[src/rtl/fp_pkg.sv]
// Shared definitions for the Fp add/sub digit-serial datapath: FSM encoding and
// digit-counter width helper.
package fp_pkg;

    typedef enum logic [1:0] {
        IDLE = 2'd0,
        SUB  = 2'd1,
        CORR = 2'd2
    } fp_state_t;

    localparam int FP_DIGITS = 14;
    localparam int FP_CNT_W  = $clog2(FP_DIGITS);

    // Counter width for a digit index; never narrower than one bit.
    function automatic int cnt_width(input int digits);
        return (digits > 1) ? $clog2(digits) : 1;
    endfunction

endpackage

[src/rtl/unit_adder.sv]
// Combinational single-digit adder: {carry_out, sum} = a + b + carry_in.
module unit_adder #(
    parameter int RADIX = 32
) (
    input  logic [RADIX-1:0] a,
    input  logic [RADIX-1:0] b,
    input  logic             carry_in,
    output logic [RADIX-1:0] sum,
    output logic             carry_out
);

    assign {carry_out, sum} = {1'b0, a} + {1'b0, b} + {{RADIX{1'b0}}, carry_in};

endmodule

[src/rtl/unit_subtractor.sv]
// Combinational single-digit subtractor: {borrow_out, dout} = a - b - borrow_in.
module unit_subtractor #(
    parameter int RADIX = 32
) (
    input  logic [RADIX-1:0] a,
    input  logic [RADIX-1:0] b,
    input  logic             borrow_in,
    output logic [RADIX-1:0] dout,
    output logic             borrow_out
);

    // One extra bit catches the wrap-around, which is exactly the borrow.
    assign {borrow_out, dout} = {1'b0, a} - {1'b0, b} - {{RADIX{1'b0}}, borrow_in};

endmodule

[src/rtl/fp_subtractor.sv]
// Digit-serial A - B - borrow_in, LSD first. With FP_SUB_CORRECT_EN defined the
// difference is buffered and p is added back when the raw result is negative.
module fp_subtractor
    import fp_pkg::*;
#(
    parameter int RADIX  = 32,
    parameter int DIGITS = 14
) (
    input  logic                            clk,
    input  logic                            rst,
    input  logic                            start,
    input  logic                            borrow_in,
    input  logic                            digit_in_valid,
    input  logic [RADIX-1:0]                digit_a,
    input  logic [RADIX-1:0]                digit_b,
    output logic                            digit_out_valid,
    output logic [RADIX-1:0]                digit_res,
    output logic                            done,
    output logic                            borrow_out
`ifdef FP_SUB_CORRECT_EN
    ,
    output logic                            p_rd_en,
    output logic [cnt_width(DIGITS)-1:0]    p_rd_addr,
    input  logic [RADIX-1:0]                p_digit
`endif
);

    localparam int CW = cnt_width(DIGITS);
    localparam logic [CW-1:0] LAST = CW'(DIGITS - 1);

    fp_state_t        state_reg, state_next;
    logic [CW-1:0]    cnt_reg, cnt_next;
    logic             borrow_reg, borrow_next;
    logic             dov_reg, dov_next;
    logic [RADIX-1:0] res_reg, res_next;
    logic             done_reg, done_next;
    logic             bout_reg, bout_next;

    logic [RADIX-1:0] sub_d;
    logic             sub_b;

    unit_subtractor #(.RADIX(RADIX)) u_sub (
        .a          (digit_a),
        .b          (digit_b),
        .borrow_in  (borrow_reg),
        .dout       (sub_d),
        .borrow_out (sub_b)
    );

`ifdef FP_SUB_CORRECT_EN
    logic             p_rd_en_reg, p_rd_en_next;
    logic [CW-1:0]    p_rd_addr_reg, p_rd_addr_next;
    logic             rd_valid_reg;
    logic             carry_reg, carry_next;
    logic [RADIX-1:0] res_buf [DIGITS];
    logic [RADIX-1:0] buf_rdata_reg;
    logic [RADIX-1:0] corr_addend;
    logic [RADIX-1:0] add_sum;
    logic             add_c;

    assign corr_addend = bout_reg ? p_digit : '0;

    unit_adder #(.RADIX(RADIX)) u_add (
        .a         (buf_rdata_reg),
        .b         (corr_addend),
        .carry_in  (carry_reg),
        .sum       (add_sum),
        .carry_out (add_c)
    );

    // Raw difference buffer; read port is registered so it lines up with p_digit.
    always_ff @(posedge clk) begin
        if (state_reg == SUB && digit_in_valid)
            res_buf[cnt_reg] <= sub_d;
        if (p_rd_en_reg)
            buf_rdata_reg <= res_buf[p_rd_addr_reg];
    end

    assign p_rd_en   = p_rd_en_reg;
    assign p_rd_addr = p_rd_addr_reg;
`endif

    always_comb begin
        state_next  = state_reg;
        cnt_next    = cnt_reg;
        borrow_next = borrow_reg;
        dov_next    = 1'b0;
        res_next    = res_reg;
        done_next   = 1'b0;
        bout_next   = bout_reg;
`ifdef FP_SUB_CORRECT_EN
        p_rd_en_next   = 1'b0;
        p_rd_addr_next = p_rd_addr_reg;
        carry_next     = carry_reg;
`endif
        case (state_reg)
            IDLE: begin
                if (start) begin
                    state_next  = SUB;
                    cnt_next    = '0;
                    borrow_next = borrow_in;
                end
            end
            SUB: begin
                if (digit_in_valid) begin
                    borrow_next = sub_b;
                    cnt_next    = cnt_reg + CW'(1);
`ifndef FP_SUB_CORRECT_EN
                    dov_next    = 1'b1;
                    res_next    = sub_d;
`endif
                    if (cnt_reg == LAST) begin
                        bout_next = sub_b;
                        cnt_next  = '0;
`ifdef FP_SUB_CORRECT_EN
                        state_next     = CORR;
                        p_rd_en_next   = 1'b1;
                        p_rd_addr_next = '0;
                        carry_next     = 1'b0;
`else
                        done_next  = 1'b1;
                        state_next = IDLE;
`endif
                    end
                end
            end
`ifdef FP_SUB_CORRECT_EN
            CORR: begin
                // Read issue runs one cycle ahead of the output stage.
                if (p_rd_en_reg && p_rd_addr_reg != LAST) begin
                    p_rd_en_next   = 1'b1;
                    p_rd_addr_next = p_rd_addr_reg + CW'(1);
                end
                if (rd_valid_reg) begin
                    dov_next   = 1'b1;
                    res_next   = add_sum;
                    carry_next = add_c;
                    cnt_next   = cnt_reg + CW'(1);
                    if (cnt_reg == LAST) begin
                        done_next  = 1'b1;
                        state_next = IDLE;
                        cnt_next   = '0;
                    end
                end
            end
`endif
            default: state_next = IDLE;
        endcase
    end

    always_ff @(posedge clk) begin
        if (rst) begin
            state_reg  <= IDLE;
            cnt_reg    <= '0;
            borrow_reg <= 1'b0;
            dov_reg    <= 1'b0;
            res_reg    <= '0;
            done_reg   <= 1'b0;
            bout_reg   <= 1'b0;
`ifdef FP_SUB_CORRECT_EN
            p_rd_en_reg   <= 1'b0;
            p_rd_addr_reg <= '0;
            rd_valid_reg  <= 1'b0;
            carry_reg     <= 1'b0;
`endif
        end else begin
            state_reg  <= state_next;
            cnt_reg    <= cnt_next;
            borrow_reg <= borrow_next;
            dov_reg    <= dov_next;
            res_reg    <= res_next;
            done_reg   <= done_next;
            bout_reg   <= bout_next;
`ifdef FP_SUB_CORRECT_EN
            p_rd_en_reg   <= p_rd_en_next;
            p_rd_addr_reg <= p_rd_addr_next;
            rd_valid_reg  <= p_rd_en_reg;
            carry_reg     <= carry_next;
`endif
        end
    end

    assign digit_out_valid = dov_reg;
    assign digit_res       = res_reg;
    assign done            = done_reg;
    assign borrow_out      = bout_reg;

endmodule

[config.mk]
export PLATFORM = ihp-sg13g2
export DESIGN_NAME = fp_subtractor
export DESIGN_NICKNAME = d
export VERILOG_FILES = /design/src/rtl/fp_pkg.sv /design/src/rtl/unit_adder.sv /design/src/rtl/unit_subtractor.sv /design/src/rtl/fp_subtractor.sv
export SDC_FILE = /design/constraint.sdc
export NUM_CORES = 1
export LEC_CHECK = 0
export BUFFER_PORTS_ARGS = -buffer_cell sg13g2_buf_2
export CORE_ASPECT_RATIO = 2
export CORE_MARGIN = 20
export CORE_UTILIZATION = 61
export DETAILED_ROUTE_END_ITERATION = 12
export GPL_ROUTABILITY_DRIVEN = 1
export GPL_TIMING_DRIVEN = 1
export HOLD_SLACK_MARGIN = 0.02
export PLACE_DENSITY = 0.87
export RECOVER_POWER = 25
export SLEW_MARGIN = 20
export SYNTH_ARGS = -nofsm -noshare
export SYNTH_HDL_FRONTEND = slang
export SYNTH_HIERARCHICAL = 1
export SYNTH_SLANG_ARGS = --single-unit
[constraint.sdc]
create_clock -name clk -period 3.3 [get_ports clk]
set_input_delay 0.33 -clock clk [delete_from_list [all_inputs] [get_ports clk]]
set_output_delay 0.33 -clock clk [all_outputs]
set_load 0.005 [all_outputs]
After elaboration in Yosys (flattened, before gate mapping)
Cells that the tools add are included.
{"block": "word_totals", "inputBits": 69, "out_inout_bits": 35, "ram_bits": 0, "rom_bits": 0, "n_memories": 0, "ff_bits": 42, "latchBits": 0}
{"block": "op_classes", "n_shift": 0, "n_lt_le_gt_ge": 0, "n_div": 0, "reduce_logical": 8, "n_addsub": 3, "mul": 0, "mux": 13, "eq_ne": 5, "bitwise": 2}
{"operator": "subtractor 32 x 32 -> 33 bit", "n": 1}
{"operator": "subtractor 33 x 1 -> 33 bit", "n": 1}
{"operator": "two-way mux 4 bit", "n": 3}
{"operator": "AND reduction 3 bit", "n": 3}
{"operator": "one-hot mux 4 bit (2 select lines)", "n": 1}
{"operator": "two-way mux 2 bit", "n": 3}
{"operator": "!= test 2 bit, second input constant", "n": 3}
{"operator": "adder 4 x 1 -> 4 bit, second input constant", "n": 1}
{"operator": "== test 4 bit, second input constant", "n": 1}
{"operator": "two-way mux 1 bit", "n": 4}
{"operator": "one-hot mux 2 bit (2 select lines)", "n": 1}
{"operator": "OR reduction 3 bit", "n": 1}
{"operator": "== test 2 x 1 -> 1 bit, second input constant", "n": 1}
{"operator": "zero test 2 bit", "n": 1}
{"operator": "NOT 1 bit", "n": 2}
{"operator": "one-hot mux 1 bit (2 select lines)", "n": 1}
{"operator": "AND reduction 2 bit", "n": 1}
{"operator": "nonzero test 2 bit", "n": 1}
{"operator": "OR reduction 2 bit", "n": 1}

Depth between registers and ports, before layout
Gate-level depths: netlist (run 1).
{"block": "logic_depth", "depth_word": 4, "depth_mapped": 15, "ltp_nobuf": 14}

Cells and area by module
Netlist (run 1), hierarchy kept.
{"mod": "unit_subtractor", "seq_area_each_um2": 0.0, "n_inst": 1, "area_each_um2": 3882.4, "cells_each": 387}
{"mod": "fp_subtractor", "seq_area_each_um2": 2008.5, "n_inst": 1, "area_each_um2": 3273.2, "cells_each": 184}

Worst setup path after synthesis (run 1)
Ideal clock, no wire load.
{"block": "synth_timing", "kind": "input-to-reg", "from": "input port digit_a[0]", "to": "register borrow_reg", "arrival_time_ps": 1924, "required_ps": 3169, "setup_slack_ps": 1246, "stages": 14, "setup_ps": 131, "cell_sequence": "nand2b_2 -> a221oi_1 -> nor4_2 -> or3_1 -> a21o_1 -> a21oi_2 -> or3_1 -> a22oi_1 -> nor4_2 -> a21oi_2 -> nor4_2 -> or3_1 -> a221oi_1 -> nor3_1"}
{"block": "synth_between", "elab_chain_len": 4}
{"element": "start: declaration", "line": "fp_subtractor.sv:14", "source": "input logic [RADIX-1:0] digit_a,"}
{"element": "subtractor 32 x 32 -> 33 bit", "line": "unit_subtractor.sv:13", "source": "assign {borrow_out, dout} = {1'b0, a} - {1'b0, b} - {{RADIX{1'b0}}, borrow_in};"}
{"element": "subtractor 33 x 1 -> 33 bit", "line": "unit_subtractor.sv:13"}
{"element": "net sub_b", "line": "fp_subtractor.sv:40", "source": "logic sub_b;"}
{"element": "two-way mux 1 bit", "line": "fp_subtractor.sv:105", "source": "if (digit_in_valid) begin"}
{"element": "one-hot mux 1 bit (2 select lines)", "line": "fp_subtractor.sv:96", "source": "case (state_reg)"}
{"element": "end signal: assignment", "line": "fp_subtractor.sv:169", "source": "borrow_reg <= borrow_next;"}
{"element": "end: declaration", "line": "fp_subtractor.sv:33", "source": "logic borrow_reg, borrow_next;"}
The timed path passes the listed nets, and every way through them passes these cells. The select of a mux whose other input is x is not followed.
A chain may end at the register's enable or synchronous reset.

Worst setup path after layout (run 1)
{"block": "layout_timing", "from": "input port digit_b[17]", "to": "register borrow_reg"}
{"block": "layout_between", "elab_chain_len": 4}
{"element": "start: declaration", "line": "fp_subtractor.sv:15", "source": "input logic [RADIX-1:0] digit_b,"}
{"element": "subtractor 32 x 32 -> 33 bit", "line": "unit_subtractor.sv:13"}
{"element": "subtractor 33 x 1 -> 33 bit", "line": "unit_subtractor.sv:13"}
{"element": "net sub_b", "line": "fp_subtractor.sv:40"}
{"element": "two-way mux 1 bit", "line": "fp_subtractor.sv:105"}
{"element": "one-hot mux 1 bit (2 select lines)", "line": "fp_subtractor.sv:96"}
The timed path passes the listed nets, and every way through them passes these cells. The select of a mux whose other input is x is not followed.

==> results of run 1 <==
[report_power, final]
| group | internal, mW | switching (mW) |
|---|---|---|
| clock | 0.207 | 0.136 |
| sequential | 0.706 | 0.00890 |
| combinational | 0.145 | 0.192 |
[area by class of cell]
class	instances	share of cell area (%)
multi-input combinational	476	55.9
inverter	29	1.86
clock inverter	7	0.450
sequential	41	23.7
timing repair buffer	120	12.1
tie	41	3.51
clock buffer	9	2.51
[logic make-up (layout without fill, tap and decap cells)]
| group | after synthesis | count (layout) | synth area share, % |
|---|---|---|---|
| muxes | 4 | 4 | 1.06 |
| other | 1 | 41 | 0.101 |
| buffers and inverters | 53 | 165 | 5.73 |
| xor gates and xnor gates | 59 | 59 | 12.0 |
| and+or+nand+nor | 270 | 270 | 32.7 |
| AOI/OAI and AO/OA | 143 | 143 | 20.3 |
| DFF | 41 | 41 | 28.1 |
[cells in the mapped netlist (all sizes together) (6+ instances only)]
library cell   n
and2           8
nand4          6
a21o          11
buf           24
o21ai         39
nand2         98
a21oi         71
nand2b        27
a22oi         10
nand3         18
inv           29
dfrbpq        41
xnor2         45
nor2          39
nor2b         37
nor3          16
xor2          14
a221oi        12
[stage by stage]
| step | std cells | power (mW) |
|---|---|---|
| floorplan | 611 | 0.957 |
| global placement | 707 | 1.05 |
| detailed placement | 707 | 1.06 |
| CTS | 723 | 1.40 |
| global route | 723 | 1.46 |
| finish | 723 | 1.39 |
[worst max-delay path, cell delays in order]
cell and delay (ns):
buf_2 0.07, nor2b_1 0.27, o21ai_1 0.14, a221oi_1 0.16, nand3b_1 0.14, nand3_1 0.09
a21o_1 0.13, nand4_1 0.08, a21oi_1 0.11, nor4_2 0.23, a21oi_2 0.12, nor4_2 0.14
or3_1 0.11, a221oi_1 0.08, nor3_1 0.09
[path summary, 6_finish.rpt]
path                            cells after the start  slack, ns                 startpoint                         to
worst min register to register                      2       0.29  digit_res[3]$_SDFFE_PP0P_  digit_res[3]$_SDFFE_PP0P_
worst min-delay path                                2       0.29  digit_res[3]$_SDFFE_PP0P_  digit_res[3]$_SDFFE_PP0P_
worst max-delay path                               15       1.04                digit_b[17]    borrow_reg$_SDFFE_PP0P_
worst max register to register                     14       1.18    borrow_reg$_SDFFE_PP0P_    borrow_reg$_SDFFE_PP0P_
[routing by layer]
metal | GRT usage [%] | wire, um
Metal5 | 0 | 0
Metal4 | 0.280 | 852
Metal3 | 10.8 | 5200
Metal2 | 29.6 | 9330
==> impl_metrics.csv, run 1 <==
group,metric,value,unit
run_status,status,"finished, final reports clean",
place,portBuffers,103,
grt,grt_first_pass_wirelength,24.5,mm
cells_and_area,final_area,0.00847,mm^2
critical_path,worstPathRequired,3.34,ns
die,start_util,63.6,%
sta,drv_fanout,0,
route,dr_total_vias,4234,
sta,max_freq,443,MHz
die,die_x,117,um
clock_network,cts.clk_slew.worst_paths,0.03,ns
clock_network,clk_latency,0.17,ns
die,dieArea,0.0225,mm^2
sta,postLayoutSetupSlackWorst,1.04,ns
cells_and_area,layout_common_cells,"96 x nand2_1, 84 x buf_2, 65 x a21oi_1, 45 x xnor2_1",
critical_path,cp-end-kind,"flop",
sta,maxSlewHeadroom,88.4,%
sta,finClkSkew,0.00303,ns
cells_and_area,multi_input_area,0.00473,mm^2
route,drt_wl_total,15.4,mm
cells_and_area,syn_to_final_growth,18.3,%
place,pre_cts_slack,0.885,ns
route,drc_errors,0,
sta,worst_slew_pin_slew,0.290,ns
pwr,power_density,165,mW/mm^2
place,place_congestion,0.537,
cells_and_area,regArea,0.00201,mm^2
clock_network,postCtsSetupRepairBufs,0,
route,routed_via_density,5.86,
place,dpl_cell_area,0.00825,mm^2
critical_path,crit_fanout,8,
cells_and_area,finalNetCount,787,
clock_network,cts_sinks,41,
clock_network,clockRootBuffer,"buf_8",
critical_path,startpoint_type,"input pin",
route,wl_per_cell,21.3,um
clock_network,clk_path_buf_depth,2,
sta,finalCritPeriodShare,68.3,%
route,ant_nets,0,
logic_synthesis,synth-seq-area-share,28.1,%
cells_and_area,final_common_cell,"nand2_1",
grt,grt_pass1_vias,3917,
logic_synthesis,postSynthAreaPerCell,12.5,um^2
critical_path,critical_path_class,"in2reg",
sta,rsz0062_at_grt,"no",
logic_synthesis,ys.flop_type,"dfrbpq_1",
cells_and_area,n_fill_cell,581,
grt,antenna_found_initial,0,
clock_network,cts_tree,"done",
sta,drv_slew,0,
cells_and_area,largest_reg_flops,32,
die,fp-row-count,39,
critical_path,arrival,2.30,ns
logic_synthesis,syn_inst,571,
logic_synthesis,synth_top_area_share,28.1,%
min_path,min_path_type,"reg2reg",
grt,grt_usage,9.48,%
logic_synthesis,synth_seq_cells,41,
logic_synthesis,netlist_area,0.00716,mm^2
die,tap_cells,0,
die,core,0.0113,mm^2
logic_synthesis,yosysUniqueCellTypes,36,
clock_network,cts_hold_buffers,0,
grt,grt_overflow,0,
cells_and_area,n_antenna_cell,0,
pwr,p_leak,210,nW
sta,setup_viol,0,
cells_and_area,final_util,75.3,%
clock_network,ctsResizeCount,0,
place,hpwl,13.2,mm
sta,min_period,2.26,ns
die,die_h,193,um
logic_synthesis,ys.warnings.count,4,
sta,finalHoldViolations,0,
route,drt_iter0_drc,264,
clock_network,htree_levels,3,
sta,setup_tns,0,ns
route,first_pass_iters,5,
job,max-cap-violations,0,
sta,holdWs,0.294,ns
cells_and_area,drive_gt1_share,15.6,%
logic_synthesis,yosysTopAreaCell,"dfrbpq_1",
logic_synthesis,ys_top_cells_by_area,"dfrbpq_1 28%, nand2_1 9.7%, xnor2_1 9.1%, a21oi_1 8.2%, o21ai_1 4.9%",
clock_network,cts_buffers,9,
pwr,irDropWorstVdd,2.05,mV
die,io_pins,104,
grt,grt_max_degree,9,
No activity file was read; power rests on OpenSTA's default activity.
==> run 2: changes to the inputs <==
--- a/config.mk
+++ b/config.mk
@@ -8,12 +8,12 @@
 export BUFFER_PORTS_ARGS = -buffer_cell sg13g2_buf_2
 export CORE_ASPECT_RATIO = 2
 export CORE_MARGIN = 20
-export CORE_UTILIZATION = 61
+export CORE_UTILIZATION = 51
 export DETAILED_ROUTE_END_ITERATION = 12
 export GPL_ROUTABILITY_DRIVEN = 1
 export GPL_TIMING_DRIVEN = 1
 export HOLD_SLACK_MARGIN = 0.02
-export PLACE_DENSITY = 0.87
+export PLACE_DENSITY = 0.78
 export RECOVER_POWER = 25
 export SLEW_MARGIN = 20
 export SYNTH_ARGS = -nofsm -noshare
==> constraint.sdc (replaced) <==
create_clock -name clk -period 1.9 [get_ports clk]
set_input_delay 0.19 -clock clk [delete_from_list [all_inputs] [get_ports clk]]
set_output_delay 0.19 -clock clk [all_outputs]
set_load 0.005 [all_outputs]
==> run 2 against run 1 <==
Effect of this change:
- the flow now finishes with violations (negative setup slack)
- flip-flop and latch count is the same
- utilization shrank 3.3 points
- via count grew 16%
- non-clock buffer count grew 158
- clock power grew 75%
- global-route usage grew 0.16 points
- clock skew is essentially flat
- die area grew 14%
- setup slack lost 1.2 ns
- largest cell class unchanged
==> impl_metrics.csv, run 2 (synthesis results as in run 1) <==
group,metric,value,unit
clock_network,clk_latency,0.17,ns
route,drt_wl_total,17.7,mm
pwr,sequentialPowerShare,48.4,%
critical_path,slowest_stage,"nor4_2",
cells_and_area,final_cells,881,
sta,rsz0062_at_grt,"yes",
cells_and_area,final_area,0.00977,mm^2
route,drt_iter0_drc,401,
sta,min_period,2.03,ns
critical_path,cp-end-kind,"flop",
cells_and_area,final_common_cell,"buf_1",
route,dr_total_vias,4927,
min_path,min_path_type,"in2reg",
critical_path,path_buf_inv,1,
sta,drv_slew,0,
route,drc_errors,0,
pwr,irDropWorstVdd,2.35,mV
cells_and_area,layout_common_cells,"178 x buf_1, 99 x buf_2, 91 x nand2_1, 54 x a21oi_1, 45 x xnor2_1",
clock_network,clk_path_buf_depth,2,
sta,holdWs,0.193,ns
pwr,p_sw,643,uW
die,fp-row-count,43,
die,tap_cells,0,
clock_network,htree_levels,3,
place,portBuffers,103,
clock_network,cts.clk_slew.worst_paths,0.03,ns
pwr,p_comb_share,28.2,%
route,first_pass_iters,5,
cells_and_area,largest_reg_flops,32,
sta,postLayoutSetupSlackWorst,-0.130,ns
critical_path,worstPathCellList,"buf_2 -> nand2b_1 -> nor2b_1 -> nand4_1 -> or3_1 -> a21o_1 -> a21o_1 -> nand4_1 -> a21oi_2 -> nor4_2 -> a21oi_2 -> nor4_2 -> or3_1 -> a221oi_1 -> nor3_1",
cells_and_area,n_fill_cell,706,
sta,finalCritPeriodShare,107,%
die,dieArea,0.0257,mm^2
die,die_h,208,um
die,core,0.0136,mm^2
job,max-cap-violations,0,
grt,grt_pass1_vias,4625,
pwr,clockPowerShare,23.4,%
critical_path,cpPeakStageDelay,0.21,ns
clock_network,cts_buffers,9,
pwr,internal_power,1.92,mW
place,place_congestion,0.541,
pwr,total_power,2.57,mW
critical_path,worstPathRequired,1.94,ns
pwr,swShare,25.1,%
cells_and_area,n_antenna_cell,0,
clock_network,cts_sinks,41,
grt,antenna_found_initial,0,
critical_path,cp_top_family,"simple AND/OR/NAND/NOR gates",
grt,grt_first_pass_wirelength,28.7,mm
die,die_x,124,um
critical_path,crit_fanout,3,
grt,grt_usage,9.64,%
place,dpl_cell_area,0.00924,mm^2
sta,maxSlewHeadroom,89.1,%
critical_path,startpoint_type,"input pin",
pwr,power_density,263,mW/mm^2
grt,grt_overflow,0,
die,io_pins,104,
sta,worst_slew_pin_slew,0.274,ns
clock_network,cts_hold_buffers,0,
critical_path,critical_path_class,"in2reg",
cells_and_area,finalNetCount,945,
route,ant_nets,0,
route,routed_via_density,5.59,
route,wl_per_cell,20.1,um
sta,drv_fanout,0,
cells_and_area,syn_to_final_growth,36.5,%
sta,max_freq,493,MHz
grt,grt_max_degree,9,
place,placed_cells,841,
sta,finClkSkew,0.00289,ns
pwr,p_leak,289,nW
sta,finalHoldViolations,0,
critical_path,arrival,2.07,ns
run_status,status,"finished with violations",
die,start_util,52.7,%
sta,setup_viol,12,
run_status,failed_checks,"negative setup slack",
place,hpwl,15.0,mm
clock_network,clockRootBuffer,"buf_8",
cells_and_area,drive_gt1_share,17.4,%
clock_network,cts_tree,"done",
[run 2: cell types whose count changed in the layout (fill, tap and decap cells not counted), sizes merged]
cell | before | now
buf | 129 | 287
[run 2: per-layer routing]
layer	wire [um]	part of all wire [%]	up-vias	GRT usage, %
Metal1	-	-	2536	-
Metal2	10800	61	2175	29.7
Metal3	5900	33	216	11.4
Metal4	1050	5.9	0	0.0929
Metal5	0	0	-	0
[run 2: power by group through the flow]
stage               Sequential [mW]  Clock [mW]  Combinational [mW]
floorplan                      1.25           0               0.412
global placement               1.25           0               0.648
detailed placement             1.25           0               0.672
CTS                            1.24       0.605               0.697
global route                   1.25       0.641               0.801
finish                         1.24       0.600               0.724
[run 2: worst reg2reg max path, stage delays in order (launching register included)]
cell and delay [ns]:
dfrbpq_2 0.20, nor2b_2 0.04, a221oi_1 0.17, nor4_2 0.08, or3_1 0.17, a21o_1 0.16, a21o_1 0.13, nand4_1 0.09
a21oi_2 0.08, nor4_2 0.21, a21oi_2 0.11, nor4_2 0.15, or3_1 0.12, a221oi_1 0.08, nor3_1 0.10
[run 2: final timing paths]
path	cells after the start	start	slack [ns]	endpoint
worst max-delay path	15	digit_b[8]	-0.13	borrow_reg$_SDFFE_PP0P_
worst min-delay path	2	rst	0.19	borrow_out$_SDFFE_PP0P_
worst max register to register	14	borrow_reg$_SDFFE_PP0P_	-0.13	borrow_reg$_SDFFE_PP0P_
worst min register to register	2	digit_res[6]$_SDFFE_PP0P_	0.30	digit_res[6]$_SDFFE_PP0P_
[run 2: through the flow]
step | setup TNS [ns] | worst slack (ns) | util, %
detailed placement | -2.79 | -0.293 | 68.0
global route | -3.55 | -0.308 | 72.0
global placement | -1.46 | -0.178 | 68.0
CTS | -0.208 | -0.108 | 71.2
floorplan | 0 | 0.0278 | -
finish | -0.907 | -0.130 | 72.0
[run 2: cell type report]
cell class,instances,area (um^2),area share (%)
Clock inverter,7,38.1,0.390
Sequential cell,41,2010,20.6
Inverter,29,158,1.62
Clock buffer,9,212,2.17
Timing Repair Buffer,278,2210,22.7
Multi-Input combinational cell,476,4840,49.5
Tie cell,41,298,3.05
[run 2: repair_timing]
action,4_1_cts,5_1_grt
setup endpoints to repair,12,19
setup buffers,20,7
gates resized for setup,9,20
pin swaps,8,17
==> run 3: changes to the inputs <==
--- a/config.mk
+++ b/config.mk
@@ -9,12 +9,14 @@
 export CORE_ASPECT_RATIO = 2
 export CORE_MARGIN = 20
 export CORE_UTILIZATION = 51
+export CTS_CLUSTER_SIZE = 8
 export DETAILED_ROUTE_END_ITERATION = 12
 export GPL_ROUTABILITY_DRIVEN = 1
 export GPL_TIMING_DRIVEN = 1
 export HOLD_SLACK_MARGIN = 0.02
 export PLACE_DENSITY = 0.78
 export RECOVER_POWER = 25
+export SETUP_SLACK_MARGIN = 0.3
 export SLEW_MARGIN = 20
 export SYNTH_ARGS = -nofsm -noshare
 export SYNTH_HDL_FRONTEND = slang
==> run 3 against run 2 <==
Effect of this change:
- the run still ends with negative setup slack unresolved
- flip-flop and latch count unchanged
- total power shrank 0.73%
- utilization down 0.15 points
- global-route usage fell by 0.63 points
- sequential share of layout area hardly changed
- sequential power barely moved
- critical path type is now reg2reg
- largest power group unchanged
==> impl_metrics.csv, run 3 (synthesis results as in run 1) <==
group,metric,value,unit
run_status,status,"finished with violations",
run_status,failed_checks,"negative setup slack",
min_path,holdPathStages,2,
grt,grt.busiest_layer,"Metal2",
route,wl_per_cell,19.4,um
clock_network,cts_hold_buffers,0,
cells_and_area,final_area,0.00975,mm^2
route,ant_nets,0,
sta,drv_fanout,0,
critical_path,r2r_end,"borrow_reg$_SDFFE_PP0P_",
die,tap_cells,0,
min_path,min_path_type,"in2reg",
critical_path,reg2reg_slack,-0.17,ns
sta,setup_viol,15,
sta,finalHoldViolations,0,
cells_and_area,final_util,71.8,%
place,portBuffers,103,
pwr,p_leak,284,nW
critical_path,worstPathRequired,1.95,ns
die,core,0.0136,mm^2
pwr,power_density,261,mW/mm^2
cells_and_area,drive_gt1_share,17.9,%
pwr,total_power,2.55,mW
critical_path,slowest_stage,"nor4_2",
critical_path,worstPathCellList,"nor2b_2 -> a221oi_1 -> nor4_2 -> or3_1 -> a21o_1 -> a21o_1 -> nand4_1 -> a21oi_1 -> nor4_2 -> a21oi_2 -> nor4_2 -> or3_1 -> a221oi_1 -> nor3_1",
critical_path,crit_fanout,3,
grt,grt_pass1_vias,4351,
place,dpl_cell_area,0.00928,mm^2
sta,drv_slew,0,
min_path,min_to,"digit_res[2]$_SDFFE_PP0P_",
pwr,irDropWorstVdd,3.09,mV
grt,metal2_usage,27.8,%
clock_network,cts_sinks,41,
critical_path,arrival,2.12,ns
sta,finalCritPeriodShare,109,%
die,fp-row-count,43,
die,dieArea,0.0257,mm^2
place,place_congestion,0.530,
place,hpwl,14.4,mm
cells_and_area,final_common_cell,"buf_1",
grt,antenna_found_initial,0,
sta,holdWs,0.219,ns
critical_path,crit-reg2reg-launch,"borrow_reg$_SDFFE_PP0P_",
job,max-cap-violations,0,
sta,postLayoutSetupSlackWorst,-0.168,ns
clock_network,cts.clk_slew.worst_paths,0.03,ns
sta,rsz0062_at_grt,"yes",
clock_network,cts_tree,"done",
sta,setup_tns,-1.11,ns
cells_and_area,n_antenna_cell,0,
cells_and_area,syn_to_final_growth,36.2,%
critical_path,cp-end-kind,"flop",
cells_and_area,layout_common_cells,"170 x buf_1, 103 x buf_2, 91 x nand2_1, 53 x a21oi_1, 45 x xnor2_1",
sta,max_freq,484,MHz
grt,grt_util_metal4,0.112,%
sta,finClkSkew,0.00256,ns
grt,grt_usage,9.01,%
grt,use_metal3,10.6,%
sta,maxSlewHeadroom,90.7,%
cells_and_area,finalNetCount,941,
route,routed_via_density,5.38,
critical_path,startpoint_type,"flop",
clock_network,clk_path_buf_depth,2,
critical_path,r2r.worst_path.cells,14,
clock_network,cts_buffers,9,
clock_network,clk_latency,0.17,ns
grt,grt_first_pass_wirelength,26.8,mm
grt,grt_max_degree,9,
grt,grt_overflow,0,
cells_and_area,largest_reg_flops,32,
die,io_pins,104,
critical_path,cpMostUsedCell,"nor4_2",
route,drt_wl_total,17.0,mm
die,start_util,52.7,%
clock_network,clockRootBuffer,"buf_8",
clock_network,htree_levels,3,
route,first_pass_iters,4,
die,die_x,124,um
critical_path,cpPeakStageDelay,0.22,ns
sta,worst_slew_pin_slew,0.234,ns
critical_path,critical_path_class,"reg2reg",
route,drc_errors,0,
route,drt_iter0_drc,284,
sta,min_period,2.07,ns
min_path,worstHoldStart,"rst",
die,die_h,208,um
route,dr_total_vias,4720,
run 3: changes by cell type in the layout (fill, tap and decap cells not counted):
| cell | change |
|---|---|
| buf_1 | -8 |
| buf_2 | +4 |
| a21oi_1 | -1 |
| a21oi_2 | +1 |
| nor2_1 | +1 |
| nor2_2 | -1 |
run 3: worst max-delay path: cells and delay by family (launching register included):
family	cells	cell delay, ns
flip-flops	1	0.19
AND/OR/NAND/NOR	8	1.00
AO/OA/AOI/OAI	6	0.76
run 3: area by class of cell:
class / instances / area [um^2]
multi-input combinational: 476 / 4840
tie: 41 / 298
fill: 725 / 3830
sequential: 41 / 2010
inverter: 29 / 158
timing repair buffer: 274 / 2190
clock inverter: 7 / 38.1
clock buffer: 9 / 212
run 3: metrics by stage:
step,std cells,setup WS [ns]
floorplan,611,0.0358
global placement,845,-0.187
detailed placement,845,-0.267
CTS,869,-0.133
global route,877,-0.310
finish,877,-0.168
run 3: timing repair:
item,in CTS,in global routing
setup buffers,8,8
pin swaps,20,30
endpoints found under the setup margin,22,25
resized for setup,9,21
run 3: per-layer routing:
metal	vias up	routed length, um	share of wire (%)
Metal3	165	5790	34
Metal1	2533	-	-
Metal5	-	0	0
Metal2	2022	10400	61
Metal4	0	825	4.8
run 3: power breakdown:
group          total, mW  switching [mW]  internal, mW
sequential          1.24          0.0157          1.23
combinational      0.719           0.381         0.338
clock              0.587           0.228         0.359
total               2.55           0.625          1.92
run 3: how the worst max path moves through the flow:
stage,to,from,depth (start not counted)
floorplan,borrow_reg$_SDFFE_PP0P_,digit_a[0],14
global placement,borrow_reg$_SDFFE_PP0P_,digit_a[0],15
detailed placement,borrow_reg$_SDFFE_PP0P_,digit_a[0],15
CTS,borrow_reg$_SDFFE_PP0P_,borrow_reg$_SDFFE_PP0P_,14
global route,borrow_reg$_SDFFE_PP0P_,borrow_reg$_SDFFE_PP0P_,14
finish,borrow_reg$_SDFFE_PP0P_,borrow_reg$_SDFFE_PP0P_,14
